`config.mk`:
```
export PLATFORM = ihp-sg13g2
export DESIGN_NAME = snow64_bfloat16_div
export DESIGN_NICKNAME = d
export VERILOG_FILES = /design/src/rtl/snow64_bfloat16_div_pkg.sv /design/src/rtl/snow64_bfloat16_div_pack.sv /design/src/rtl/snow64_bfloat16_div.sv
export SDC_FILE = /design/constraint.sdc
export NUM_CORES = 1
export LEC_CHECK = 0
export ABC_CLOCK_PERIOD_IN_PS = 1630
export BUFFER_PORTS_ARGS = -buffer_cell sg13g2_buf_2
export CORE_MARGIN = 20
export CORE_UTILIZATION = 53
export CTS_CLUSTER_DIAMETER = 40
export DETAILED_ROUTE_END_ITERATION = 7
export GPL_TIMING_DRIVEN = 0
export PLACE_DENSITY = 0.76
export SLEW_MARGIN = 20
export SYNTH_ARGS = -nofsm -noshare
export SYNTH_HDL_FRONTEND = slang
export SYNTH_SLANG_ARGS = --single-unit
```
`constraint.sdc`:
```
create_clock -name clk -period 1.63 [get_ports clk]
set_input_delay 0.326 -clock clk [delete_from_list [all_inputs] [get_ports clk]]
set_output_delay 0.326 -clock clk [all_outputs]
set_load 0.005 [all_outputs]
```
`src/rtl/snow64_bfloat16_div_pkg.sv`:
```
// Shared BFloat16 types and constants for the FPU lane, extended with
// divider state encoding and restoring-division datapath widths.
package snow64_bfloat16_div_pkg;

    typedef struct packed {
        logic       sign;
        logic [7:0] enc_exp;
        logic [6:0] enc_mantissa;
    } bfloat16_t;

    localparam int         BF16_BIAS         = 127;
    localparam logic [7:0] BF16_MAX_SAT_EXP  = 8'hFE;
    localparam logic [6:0] BF16_MAX_SAT_MANT = 7'h7F;

    typedef enum logic [1:0] {
        StDivIdle,
        StDivDividing,
        StDivFinishing
    } state_div_t;

    localparam int DIV_QUOT_W = 9;
    localparam int DIV_REM_W  = 10;

endpackage

```
`src/rtl/snow64_bfloat16_div_pack.sv`:
```
// Combinational normalise / saturate / flush of a raw 9-bit quotient into
// BFloat16; kept separate so a reciprocal unit can reuse it.
module snow64_bfloat16_div_pack
    import snow64_bfloat16_div_pkg::*;
(
    input  logic                  sign,
    input  logic [DIV_QUOT_W-1:0] quot,
    input  logic [7:0]            ea,
    input  logic [7:0]            eb,
    input  logic                  zero_a,
    input  logic                  zero_b,
    output logic [15:0]           data
);

    localparam logic signed [9:0] BIAS_S = 10'(BF16_BIAS);

    logic signed [9:0] e;
    logic [6:0]        mant;
    bfloat16_t         res;

    always_comb begin
        mant = quot[8] ? quot[7:1] : quot[6:0];
        // Quotient in [128,511]; a leading bit at Q[8] means ratio >= 1.
        e = $signed({2'b00, ea}) - $signed({2'b00, eb})
            + (quot[8] ? BIAS_S : (BIAS_S - 10'sd1));

        res.sign         = sign;
        res.enc_exp      = 8'h00;
        res.enc_mantissa = 7'h00;
        if (zero_b) begin
            res.enc_exp      = BF16_MAX_SAT_EXP;
            res.enc_mantissa = BF16_MAX_SAT_MANT;
        end else if (zero_a) begin
            res.enc_exp      = 8'h00;
        end else if (e <= 10'sd0) begin
            res.enc_exp      = 8'h00;
        end else if (e >= 10'sd255) begin
            res.enc_exp      = BF16_MAX_SAT_EXP;
            res.enc_mantissa = BF16_MAX_SAT_MANT;
        end else begin
            res.enc_exp      = e[7:0];
            res.enc_mantissa = mant;
        end
        data = res;
    end

endmodule

```
`src/rtl/snow64_bfloat16_div.sv`:
```
// Iterative truncating BFloat16 divider: restoring division, one quotient
// bit per clock, behind the start / data_valid / can_accept_cmd handshake.
module snow64_bfloat16_div
    import snow64_bfloat16_div_pkg::*;
(
    input  logic        clk,
    input  logic        rst,
    input  logic        in_start,
    input  logic [15:0] in_a,
    input  logic [15:0] in_b,
    output logic        out_data_valid,
    output logic        out_can_accept_cmd,
    output logic [15:0] out_data
);

    // state          | meaning
    // StDivIdle      | waiting for in_start; result outputs held
    // StDivDividing  | producing one quotient bit per edge (9 edges)
    // StDivFinishing | packing quotient into out_data, pulse valid next

    state_div_t state, state_nxt;

    bfloat16_t op_a, op_b;
    logic      a_is_zero, b_is_zero;

    logic                  sign;
    logic [7:0]            ea, eb, sb;
    logic [DIV_REM_W-1:0]  rem, rem_diff;
    logic [DIV_QUOT_W-1:0] quot;
    logic [3:0]            count;
    logic                  zero_a, zero_b;
    logic                  q_bit;
    logic [15:0]           packed_data;

    assign op_a      = in_a;
    assign op_b      = in_b;
    assign a_is_zero = (op_a.enc_exp == 8'h00);
    assign b_is_zero = (op_b.enc_exp == 8'h00);

    assign out_can_accept_cmd = (state == StDivIdle);

    assign q_bit    = (rem >= {2'b00, sb});
    assign rem_diff = q_bit ? (rem - {2'b00, sb}) : rem;

    always_ff @(posedge clk or posedge rst) begin
        if (rst) state <= StDivIdle;
        else     state <= state_nxt;
    end

    always_comb begin
        state_nxt = state;
        case (state)
            StDivIdle:
                if (in_start)
                    state_nxt = (a_is_zero || b_is_zero) ? StDivFinishing : StDivDividing;
            StDivDividing:
                if (count == 4'd0) state_nxt = StDivFinishing;
            StDivFinishing:
                state_nxt = StDivIdle;
            default:
                state_nxt = StDivIdle;
        endcase
    end

    always_ff @(posedge clk or posedge rst) begin
        if (rst) begin
            sign           <= 1'b0;
            ea             <= 8'h00;
            eb             <= 8'h00;
            sb             <= 8'h00;
            rem            <= '0;
            quot           <= '0;
            count          <= 4'd0;
            zero_a         <= 1'b0;
            zero_b         <= 1'b0;
            out_data       <= 16'h0000;
            out_data_valid <= 1'b0;
        end else begin
            out_data_valid <= (state == StDivFinishing);
            case (state)
                StDivIdle: begin
                    if (in_start) begin
                        sign   <= op_a.sign ^ op_b.sign;
                        ea     <= op_a.enc_exp;
                        eb     <= op_b.enc_exp;
                        sb     <= {1'b1, op_b.enc_mantissa};
                        rem    <= {3'b001, op_a.enc_mantissa};
                        quot   <= '0;
                        count  <= 4'(DIV_QUOT_W - 1);
                        zero_a <= a_is_zero;
                        zero_b <= b_is_zero;
                    end
                end
                StDivDividing: begin
                    // Remainder stays below 2*sb, so dropping the top bit is lossless.
                    rem   <= {rem_diff[DIV_REM_W-2:0], 1'b0};
                    quot  <= {quot[DIV_QUOT_W-2:0], q_bit};
                    count <= count - 4'd1;
                end
                StDivFinishing: begin
                    out_data <= packed_data;
                end
                default: ;
            endcase
        end
    end

    snow64_bfloat16_div_pack u_pack (
        .sign   (sign),
        .quot   (quot),
        .ea     (ea),
        .eb     (eb),
        .zero_a (zero_a),
        .zero_b (zero_b),
        .data   (packed_data)
    );

endmodule
```
# [Word level (Yosys, flattened, before mapping)]
# Cells that the tools add are included.
[word_totals] register_bits=69 word_cells=52
[classes] n_addsub=4 n_lt_le_gt_ge=3 eq_ne=4 muxes=19 bitwise_logic=1 n_reduce_logical=9
[ops] cell="2-to-1 mux 15 bit" count=2
[ops] cell="2-to-1 mux 7 bit" count=3
[ops] cell="one-hot mux 10 bit (2 select lines)" count=1
[ops] cell="2-to-1 mux 9 bit" count=2
[ops] cell="one-hot mux 9 bit (2 select lines)" count=1
[ops] cell="logical NOT 8 bit" count=2
[ops] cell="2-to-1 mux 8 bit" count=2
[ops] cell="adder 10 bit" count=1
[ops] cell="greater-or-equal comparator 10 x 8 -> 1 bit" count=1
[ops] cell="greater-or-equal comparator 10 x 9 -> 1 bit, second input constant" count=1
[ops] cell="less-or-equal comparator 10 x 1 -> 1 bit, second input constant" count=1
[ops] cell="2-to-1 mux 10 bit" count=1
[ops] cell="subtractor 8 x 8 -> 9 bit" count=1
[ops] cell="subtractor 9 x 8 -> 9 bit" count=1
[ops] cell="one-hot mux 4 bit (2 select lines)" count=1
[ops] cell="2-to-1 mux 2 bit" count=3
[ops] cell="AND reduction 2 bit" count=3
[ops] cell="logical NOT 4 bit" count=1
[ops] cell="2-to-1 mux 4 bit" count=1
[ops] cell="inequality test 2 bit, second input constant" count=2
[ops] cell="one-hot mux 2 bit (2 select lines)" count=1
[ops] cell="subtractor 4 x 1 -> 4 bit, second input constant" count=1
[ops] cell="equality test 2 x 1 -> 1 bit, second input constant" count=1
[ops] cell="equality test 2 bit, second input constant" count=1
[ops] cell="other kinds (5)" count=5

# [Longest topological paths before layout]
# Gate-level depths: netlist of the first run.
[depth] word_depth=7 ltp_mapped=12 ltp_nobuf=9

# [Hierarchy]
# Synthesis of the first run repeated with hierarchy kept, for this count alone.
[unflattened] hier_cells=460 hier_area_um2=7558.1
[modules_own_cells] module="snow64_bfloat16_div" n_inst=1 cells_per_inst=286 area_each_um2=5733.0 seq_area_each_um2=3380.2
[modules_own_cells] module="snow64_bfloat16_div_pack" n_inst=1 cells_per_inst=174 area_each_um2=1825.2 seq_area_each_um2=0.0

# [Least setup slack after synthesis of the first run]
# OpenSTA, ideal clock, no wires.
[synth_timing] kind="register -> register" from="register rem[0]" to="register rem[8]" t_arrival_ns=1.456 path_slack_ns=0.046 path_stages_with_launch=10 n_path_buf=0 cell_sequence="dfrbpq_1 nand2b_2 o21ai_1 a221oi_1 nor4_1 nor4_2 o21ai_1 xnor2_1 mux2_1 o21ai_1"
[synth_between] elab_chain_cells=3 word_cells_on_any_way=4
[synth_lines] element="start, declared" line_no="snow64_bfloat16_div.sv:28" source="logic [DIV_REM_W-1:0] rem, rem_diff;"
[synth_lines] element="start signal, assigned" line_no="snow64_bfloat16_div.sv:87" source="rem <= {3'b001, op_a.enc_mantissa};"
[synth_lines] element="start signal, assigned" line_no="snow64_bfloat16_div.sv:96" source="rem <= {rem_diff[DIV_REM_W-2:0], 1'b0};"
[synth_lines] element="subtractor 9 x 8 -> 9 bit / greater-or-equal comparator 10 x 8 -> 1 bit (equally long branches)" line_no="snow64_bfloat16_div.sv:43, snow64_bfloat16_div.sv:42"
[synth_lines] element="2-to-1 mux 9 bit (*)" line_no="snow64_bfloat16_div.sv:43" source="assign rem_diff = q_bit ? (rem - {2'b00, sb}) : rem;"
[synth_lines] element="one-hot mux 10 bit (2 select lines) (*)" line_no="snow64_bfloat16_div.sv:80" source="case (state)"
# Mark *: on every way between the ends. The rest lies on a longest branch, timed or not.
# A chain may end at the register's enable or synchronous reset.

# [Worst setup path after layout of the first run]
[layout_timing] from="register eb[2]" to="register out_data[1]"
[layout_between] elab_chain_cells=7 word_cells_on_any_way=8
[layout_lines] element="start, declared" line_no="snow64_bfloat16_div.sv:27" source="logic [7:0] ea, eb, sb;"
[layout_lines] element="start signal, assigned" line_no="snow64_bfloat16_div.sv:85" source="eb <= op_b.enc_exp;"
[layout_lines] element="subtractor 8 x 8 -> 9 bit (*)" line_no="snow64_bfloat16_div_pack.sv:24" source="e = $signed({2'b00, ea}) - $signed({2'b00, eb})"
[layout_lines] element="adder 10 bit (*)" line_no="snow64_bfloat16_div_pack.sv:25" source="+ (quot[8] ? BIAS_S : (BIAS_S - 10'sd1));"
[layout_lines] element="greater-or-equal comparator 10 x 9 -> 1 bit" line_no="snow64_bfloat16_div_pack.sv:37" source="end else if (e >= 10'sd255) begin"
[layout_lines] element="2-to-1 mux 15 bit" line_no="snow64_bfloat16_div_pack.sv:37"
[layout_lines] element="2-to-1 mux 7 bit (*)" line_no="snow64_bfloat16_div_pack.sv:35" source="end else if (e <= 10'sd0) begin"
[layout_lines] element="2-to-1 mux 7 bit (*)" line_no="snow64_bfloat16_div_pack.sv:33" source="end else if (zero_a) begin"
[layout_lines] element="2-to-1 mux 15 bit (*)" line_no="snow64_bfloat16_div_pack.sv:30" source="if (zero_b) begin"
[layout_lines] element="end signal, assigned" line_no="snow64_bfloat16_div.sv:101" source="out_data <= packed_data;"
[layout_lines] element="end, declared" line_no="snow64_bfloat16_div.sv:13" source="output logic [15:0] out_data"
# Marked as above.

==> results of run 1 <==
==> layout by cell type, fill, tap and decap left out, drive strengths merged <==
cell type / instances
buf: 181
nor3: 17
nand2b: 23
nand3: 7
xor2: 3
nand2: 37
mux2: 16
a21o: 4
or3: 1
nor2b: 15
o21ai: 44
a21oi: 25
nand3b: 1
nor2: 20
inv: 61
and3: 4
nand4: 4
xnor2: 28
a221oi: 26
and2: 2
nor4: 10
dfrbpq: 69
or4: 3
a22oi: 19
or2: 4
and4: 1
==> worst max-delay path, stage by stage (launching register included) <==
cell	delay [ns]
dfrbpq_1	0.19
buf_4	0.10
buf_8	0.08
nor2b_2	0.15
nor2_2	0.06
a221oi_1	0.22
nor3_2	0.09
o21ai_1	0.14
xnor2_1	0.14
o21ai_1	0.20
a21oi_2	0.12
buf_8	0.10
buf_16	0.07
a221oi_1	0.08
==> area by class of cell <==
class                   instances  area [µm²]
fillers                       636        4150
multi-input cells             314        3510
flip-flops and latches         69        3390
repair buffers                133        1250
clock buffers                  17         392
plain buffers                  31         308
inverters                      50         276
clock inverters                11        59.9
==> worst max path at each step <==
stage | startpoint | end
after floorplan | rem[0] | rem[8]
after detailed placement | eb[0] | out_data[1]
after global routing | eb[2] | out_data[1]
after CTS | eb[0] | out_data[1]
after global placement | rem[0] | rem[4]
final | eb[2] | out_data[1]
==> logic make-up after synthesis <==
logic type	count (synthesis)	synth area share
and+or+nand+nor	149	0.183
xor gates and xnor gates	31	0.0612
AOI/OAI and AO/OA	118	0.175
buffers and inverters	85	0.0814
DFF	69	0.459
muxes	16	0.0395
==> layer usage <==
metal / up-vias / global-route usage
Metal4: 2 / 0.00596
Metal5: - / 0
Metal2: 1853 / 0.239
Metal1: 1982 / -
Metal3: 183 / 0.126
==> stage by stage <==
stage | setup slack, ns | setup TNS (ns)
after global routing | -0.351 | -5.93
after detailed placement | -0.476 | -8.12
after floorplan | 0.0460 | 0
after global placement | -0.158 | -2.76
after CTS | -0.207 | -2.47
final | -0.239 | -3.41
==> repair_timing <==
item,4_1_cts,5_1_grt
pin swaps,26,21
resized for setup,36,23
endpoints found under the setup margin,25,31
setup buffers,39,15
hold endpoints to repair,0,0
==> state kept, by name, indices dropped and copies added (netlist names) <==
signal,count
out_data_valid,1
sb,8
zero_a,1
zero_b,1
out_data,16
eb,8
quot,9
count,4
rem,10
ea,8
sign,1
state,2
==> run_results.csv, run 1 <==
group,metric,value,unit
sta,holdWs,0.149,ns
routing,dr_wl_metal4,969,µm
run,maxCapViolCount,0,
global_route,grt_max_degree,17,
routing,avgRoutedWirePerCell,25.7,µm
worst_setup_path,path_class,"reg -> reg",
yosys,syn-num-nets,503,
run_status,failed_checks,"max-fanout violations, negative setup slack",
yosys,synth-seq-cells,69,
placement,placed_cells,552,
hold_path,hold_class,"in -> reg",
global_route,grt_overflow,0,
floorplanning,ioPinCount,53,
floorplanning,core,13300,µm²
worst_setup_path,cp_max_fo,8,
global_route,grt_pass1_vias,3751,
sta,fin_worst_skew,0.00471,ns
sta,slew_viol_final,0,
clock_network,numCtsBuffers,17,
sta,fin_crit,1.87,ns
clock_network,clk_pin_slew,0.03,ns
hold_path,hold_start,"in_b[2]",
floorplanning,die_w,158,µm
routing,route.detailed.drc,0,
final_layout,final_area,9180,µm²
routing,dr.pass1.iters,5,
clock_network,htreeDepth,4,
clock_network,cts_tree,"done",
yosys,synth_top_area_frac,0.459,
sta,fanout_violations,1,
yosys,yosys.area.top_type,"dfrbpq_1",
hold_path,min_path_cells,3,
clock_network,clk_latency,0.34,ns
global_route,grt_usage,0.0893,
sta,finalWorstSetupSlack,-0.239,ns
routing,route.metal3.wl,6400,µm
final_layout,fin_cells,625,
yosys,avgSynthCellArea,15.7,µm²
worst_setup_path,rr_startpoint,"eb[2]",
floorplanning,tap_cells,0,
hold_path,min_to,"sb[2]",
placement,port_buffers,52,
floorplanning,die_h,158,µm
clock_network,postCtsHoldBufs,0,
worst_setup_path,rr_endpoint,"out_data[1]",
sta,hold_violations,0,
floorplanning,start_util,0.552,
sta,slew_headroom,0.886,
final_layout,area_growth,24.8,%
worst_setup_path,cp-start-kind,"register",
routing,antenna_left,0,
placement,placed_cell_area,8060,µm²
floorplanning,die_area,24900,µm²
routing,top_layer_used,"Metal5",
worst_setup_path,crit_arrival,2.06,ns
clock_network,cts.sinks,69,
clock_network,cts_root_buf,"buf_4",
worst_setup_path,r2r_slack,-0.24,ns
yosys,synth_cells,468,
sta,rsz0062_at_grt,"yes",
worst_setup_path,worstPathRequired,1.82,ns
global_route,grt_pass1_wl,24700,µm
worst_setup_path,worstSetupEndpointType,"register",
sta,fmax,535,MHz
routing,viasPerCell,6.43,
routing,vias,4020,
sta,setup_violations,24,
yosys,synth.most_common_cell,"dfrbpq_1",
global_route,antenna_found_initial,0,
yosys,syn_area,7360,µm²
yosys,synthTopCellsByArea,"dfrbpq_1 (46%), xnor2_1 (5.5%), o21ai_1 (5.4%), a221oi_1 (5.1%), mux2_1 (3.9%)",
final_layout,nNetsFinal,651,
yosys,yosysUniqueCellTypes,35,
placement,gp_congestion,0.516,
final_layout,fin_util,0.689,
placement,hpwl,11500,µm
final_layout,diodes,0,
final_layout,drive_gt1_frac,0.219,
routing,drt_iter0_drc,320,
clock_network,cts_max_path_buffers,2,
yosys,ys.flop_type,"dfrbpq_1",
yosys,yosysSeqAreaShare,0.459,
routing,wl_metal2,8660,µm
worst_setup_path,ff2ff_path_depth,13,
yosys,ys_warn_count,1,
routing,wirelength,16000,µm
sta,worst_pin_slew,0.286,ns
floorplanning,row_count,30,
yosys,post_synth_most_frequent_cells,"dfrbpq_1 (69), inv_1 (50), o21ai_1 (44)",
sta,period_share,1.15,
run_status,status,"complete, but fails checks",
Power of run 1 is left out: the tool's default activity adds up to more than one toggle a clock period on the data nets, which glitch-free logic cannot reach.
==> inputs of run 2 (changes only) <==
- ABC_CLOCK_PERIOD_IN_PS: 1630 -> 1500
- CTS_CLUSTER_SIZE: not set -> 6
- clock period: 1.63 -> 1.5 ns (I/O delays scaled with it)
==> run 2 against run 1 <==
The run still ends with max-fanout violations, negative setup slack unresolved; sequential share of layout area up 0.35 points; die area unchanged; setup slack worse by 0.069 ns; register-to-register slack worse by 0.07 ns.
==> run_results.csv, run 2 (synthesized netlist as in run 1, its figures left out) <==
group,metric,value,unit
run_status,status,"complete, but fails checks",
run_status,failed_checks,"max-fanout violations, negative setup slack",
placement,gp_congestion,0.517,
global_route,grt_max_degree,17,
worst_setup_path,worstPathRequired,1.69,ns
clock_network,htreeDepth,4,
worst_setup_path,worstSetupEndpointType,"register",
routing,vias,3907,
routing,viasPerCell,6.37,
worst_setup_path,cp-start-kind,"register",
clock_network,clk_pin_slew,0.03,ns
sta,fin_worst_skew,0.00327,ns
final_layout,top_register,"out_data",
sta,rsz0062_at_grt,"yes",
clock_network,numCtsBuffers,17,
sta,slew_headroom,0.895,
floorplanning,start_util,0.552,
clock_network,cts.sinks,69,
sta,worst_pin_slew,0.264,ns
floorplanning,die_w,158,µm
final_layout,diodes,0,
final_layout,fillers,645,
global_route,antenna_found_initial,0,
placement,port_buffers,52,
final_layout,area_growth,23.6,%
sta,hold_violations,0,
final_layout,multiInputGateArea,3500,µm²
hold_path,min_path_cells,3,
sta,setup_violations,25,
floorplanning,tap_cells,0,
worst_setup_path,critPathSlowestCell,"a221oi_1",
global_route,grt_pass1_wl,24300,µm
sta,fin_crit,1.81,ns
sta,holdWs,0.128,ns
routing,dr.pass1.iters,4,
final_layout,final_common_cell,"buf_1",
global_route,grt_pass1_vias,3798,
routing,wirelength,15400,µm
sta,slew_viol_final,0,
clock_network,postCtsHoldBufs,0,
worst_setup_path,path_class,"reg -> reg",
final_layout,nNetsFinal,639,
final_layout,fin_util,0.682,
placement,placed_cell_area,8150,µm²
routing,drt_iter0_drc,269,
placement,placed_cells,551,
run,maxCapViolCount,0,
clock_network,cts_root_buf,"buf_4",
floorplanning,die_h,158,µm
final_layout,mostFrequentLayoutCells,"buf_1 (72), buf_2 (65), dfrbpq_1 (65)",
routing,antenna_left,0,
final_layout,seqCellArea,3390,µm²
routing,avgRoutedWirePerCell,25.1,µm
worst_setup_path,cp_max_fo,8,
floorplanning,ioPinCount,53,
final_layout,largest_register_ffs,16,
global_route,grt_usage,0.0869,
worst_setup_path,ff2ff_path_depth,13,
final_layout,fin_cells,613,
sta,fanout_violations,1,
power_and_ir_drop,vdd_drop_max,11.4,mV
floorplanning,die_area,24900,µm²
power_and_ir_drop,leakagePower,329,nW
worst_setup_path,crit_chain,"buf_4, buf_8, nand2b_1, a221oi_1, a21oi_2, and3_1, a22oi_1, a221oi_1, o21ai_1, a21oi_2, buf_8, buf_16, a221oi_1",
final_layout,reg_top3,"out_data: 16 flops, rem: 10 flops, quot: 9 flops",
floorplanning,row_count,30,
global_route,grt_overflow,0,
sta,fmax,553,MHz
clock_network,clk_latency,0.33,ns
placement,place_ws,-0.653,ns
worst_setup_path,crit_arrival,2.00,ns
final_layout,drive_gt1_frac,0.222,
clock_network,cts_max_path_buffers,2,
routing,route.detailed.drc,0,
placement,hpwl,11200,µm
power_and_ir_drop,p_per_area,1160,nW/µm²
final_layout,final_area,9090,µm²
sta,finalWorstSetupSlack,-0.308,ns
clock_network,cts_tree,"done",
sta,period_share,1.21,
floorplanning,core,13300,µm²
worst_setup_path,crit_top_cell,"a221oi_1",
hold_path,hold_class,"in -> reg",
worst_setup_path,slowest_delay,0.21,ns
## run 2: power by group
| part | switching (W) | internal [W] |
|---|---|---|
| Sequential | 0.000354 | 0.00361 |
| Combinational | 0.00268 | 0.00251 |
| Clock | 0.000550 | 0.000825 |
## run 2: layout make-up
type	instances	area share
multi-input cells	314	0.385
flip-flops and latches	69	0.373
repair buffers	119	0.124
clock buffers	17	0.0431
plain buffers	33	0.0383
inverters	50	0.0303
clock inverters	11	0.00659
## run 2: metrics by stage
| stage | total power, W | TNS, ns |
|---|---|---|
| 6_report | 0.0105 | -6.22 |
| 5_1_grt | 0.0111 | -9.17 |
| 4_1_cts | 0.0102 | -5.58 |
| 3_5_place_dp | 0.00837 | -12.11 |
| 3_3_place_gp | 0.00811 | -5.88 |
| 2_1_floorplan | 0.00725 | -0.925 |
## run 2: worst max-delay path: cells and delay by family, from the launching register on
kind	cells	cell delay, ns
simple gates	2	0.24
compound gates	7	0.91
flops	1	0.17
buf+inv	4	0.33
## run 2: what timing repair did
action | in CTS | in global routing
setup buffers | 30 | 9
pin swaps | 21 | 19
resized for setup | 22 | 20
setup endpoints to repair | 31 | 27
## run 2: final timing paths
kind | from | end | slack (ns)
setup reg to reg | eb[2] | out_data[9] | -0.31
min in group asynchronous | rst | rem[2] | 0.30
hold / removal | in_b[1] | sb[1] | 0.13
hold reg to reg | zero_b | zero_b | 0.29
setup / recovery | eb[2] | out_data[9] | -0.31
max in group asynchronous | rst | out_data[2] | 0.46
## run 2: per-layer routing
metal | track usage | wire length, µm | up-vias
Metal1 | - | - | 1954
Metal2 | 0.231 | 8300 | 1796
Metal3 | 0.127 | 6200 | 157
Metal4 | 0.00186 | 881 | 0
Metal5 | 0 | 0 | -
Power figures use the tool's default switching activity.
==> inputs of run 3 (changes only) <==
- PLACE_DENSITY: 0.76 -> not set
- PLACE_DENSITY_LB_ADDON: not set -> 0.05
==> run 3 against run 2 <==
The run still ends with max-fanout violations, negative setup slack unresolved; setup slack better by 0.029 ns; maximum frequency up 1.7%; utilization rose by 1.9 points.
==> run_results.csv, run 3 (synthesized netlist as in run 1, its figures left out) <==
group,metric,value,unit
run_status,status,"complete, but fails checks",
run_status,failed_checks,"max-fanout violations, negative setup slack",
worst_setup_path,critPathSlowestCell,"dfrbpq_2",
clock_network,clk_latency,0.33,ns
final_layout,largest_register_ffs,16,
sta,setup_violations,25,
floorplanning,row_count,30,
worst_setup_path,worstSetupEndpointType,"register",
placement,placed_cell_area,8150,µm²
routing,avgRoutedWirePerCell,25.2,µm
worst_setup_path,crit_arrival,1.97,ns
routing,wirelength,16200,µm
worst_setup_path,slowest_delay,0.20,ns
routing,wl_metal2,8940,µm
clock_network,cts_max_path_buffers,2,
global_route,antenna_found_initial,0,
floorplanning,core,13300,µm²
worst_setup_path,r2r_slack,-0.28,ns
global_route,grt_pass1_vias,3916,
final_layout,nNetsFinal,668,
power_and_ir_drop,power.share.sequential,0.368,
clock_network,htreeDepth,4,
floorplanning,die_h,158,µm
power_and_ir_drop,switchingPower,0.00368,W
power_and_ir_drop,clock_power_share,0.126,
clock_network,clk_pin_slew,0.03,ns
worst_setup_path,ff2ff_path_depth,13,
global_route,grt_usage,0.0904,
final_layout,multiInputGateArea,3520,µm²
routing,antenna_left,0,
placement,placed_cells,551,
sta,fin_crit,1.78,ns
power_and_ir_drop,netSwitchingFraction,0.339,
floorplanning,die_w,158,µm
worst_setup_path,crit_chain,"buf_8, buf_16, nand2b_1, o21ai_1, a221oi_1, nor3_2, o21ai_1, xnor2_1, buf_1, a21oi_2, a21oi_2, buf_8, a221oi_1",
clock_network,cts_root_buf,"buf_4",
sta,slew_headroom,0.896,
sta,fin_worst_skew,0.00440,ns
hold_path,min_to,"sb[2]",
global_route,grt_pass1_wl,25200,µm
run,maxCapViolCount,0,
worst_setup_path,cp-start-kind,"register",
sta,finalWorstSetupSlack,-0.279,ns
power_and_ir_drop,p_per_area,1160,nW/µm²
floorplanning,ioPinCount,53,
routing,viasPerCell,6.14,
sta,fmax,562,MHz
final_layout,area_growth,27.0,%
worst_setup_path,rr_endpoint,"out_data[4]",
routing,route.detailed.drc,0,
final_layout,top_register,"out_data",
final_layout,fin_util,0.700,
placement,port_buffers,52,
worst_setup_path,rr_startpoint,"ea[2]",
hold_path,hold_class,"in -> reg",
placement,hpwl,11400,µm
final_layout,diodes,0,
final_layout,seqCellArea,3390,µm²
routing,vias,3945,
floorplanning,tap_cells,0,
power_and_ir_drop,leakagePower,314,nW
final_layout,reg_top3,"out_data: 16 flops, rem: 10 flops, quot: 9 flops",
routing,dr_wl_metal4,666,µm
sta,period_share,1.19,
clock_network,cts.sinks,69,
final_layout,mostFrequentLayoutCells,"buf_1 (97), buf_2 (70), dfrbpq_1 (61)",
worst_setup_path,path_class,"reg -> reg",
final_layout,final_common_cell,"buf_1",
routing,route.metal3.wl,6580,µm
power_and_ir_drop,internal-power,0.00717,W
final_layout,drive_gt1_frac,0.229,
floorplanning,die_area,24900,µm²
clock_network,cts_tree,"done",
power_and_ir_drop,combPwrFrac,0.506,
sta,holdWs,0.128,ns
final_layout,final_area,9340,µm²
routing,dr.pass1.iters,4,
worst_setup_path,worstPathRequired,1.69,ns
global_route,grt_overflow,0,
hold_path,hold_start,"in_b[2]",
sta,fanout_violations,1,
hold_path,min_path_cells,3,
placement,gp_congestion,0.513,
sta,slew_viol_final,0,
sta,rsz0062_at_grt,"yes",
global_route,grt_max_degree,17,
final_layout,fin_cells,642,
final_layout,fillers,642,
routing,drt_iter0_drc,256,
sta,hold_violations,0,
power_and_ir_drop,vdd_drop_max,23.9,mV
floorplanning,start_util,0.552,
sta,fin_tns_setup,-5.31,ns
worst_setup_path,cp_max_fo,8,
sta,worst_pin_slew,0.261,ns
clock_network,numCtsBuffers,17,
## run 3: metal layers
metal   track usage  share of wire  up-vias
Metal1            -              -     2018
Metal2        0.236           0.55     1807
Metal3        0.133           0.41      117
Metal4      0.00577          0.041        3
Metal5            0        0.00086        -
## run 3: final cells by class
class	instances	share of cell area
clock buffer	17	0.0420
timing repair buffer	151	0.148
inverter	50	0.0297
multi-input combinational	314	0.377
buffer	30	0.0332
sequential	69	0.363
clock inverter	11	0.00641
## run 3: how the worst max path moves through the flow
stage	startpoint	end	cells after the start
4_1_cts	ea[2]	out_data[0]	13
5_1_grt	ea[2]	out_data[0]	13
6_report	ea[2]	out_data[4]	13
2_1_floorplan	rem[0]	rem[8]	9
3_5_place_dp	eb[2]	out_data[0]	13
3_3_place_gp	rem[0]	rem[4]	9
## run 3: timing repair
action                                  4_1_cts  5_1_grt
endpoints found under the setup margin       31       38
setup buffers                                56       14
pin swaps                                    38       28
hold buffers                                  0        0
gates resized for setup                      40       13
## run 3: metrics by stage
| stage | total power (W) | setup slack (ns) |
|---|---|---|
| final | 0.0109 | -0.279 |
| after CTS | 0.0104 | -0.202 |
| after global routing | 0.0115 | -0.390 |
| after global placement | 0.00814 | -0.320 |
| after detailed placement | 0.00836 | -0.562 |
| after floorplan | 0.00725 | -0.0799 |
## run 3: worst max-delay path, delay by kind of cell (launching register included)
kind / cells / cell delay, ns
flops: 1 / 0.20
buf+inv: 4 / 0.36
simple gates: 2 / 0.25
xor+xnor: 1 / 0.14
compound gates: 6 / 0.68
## run 3: power by group through the flow
stage | sequential [W] | clock [W] | combinational [W]
after floorplan | 0.00387 | 0 | 0.00339
after global placement | 0.00393 | 0 | 0.00421
after detailed placement | 0.00395 | 0 | 0.00441
after CTS | 0.00399 | 0.00138 | 0.00505
after global routing | 0.00406 | 0.00147 | 0.00597
final | 0.00399 | 0.00137 | 0.00549
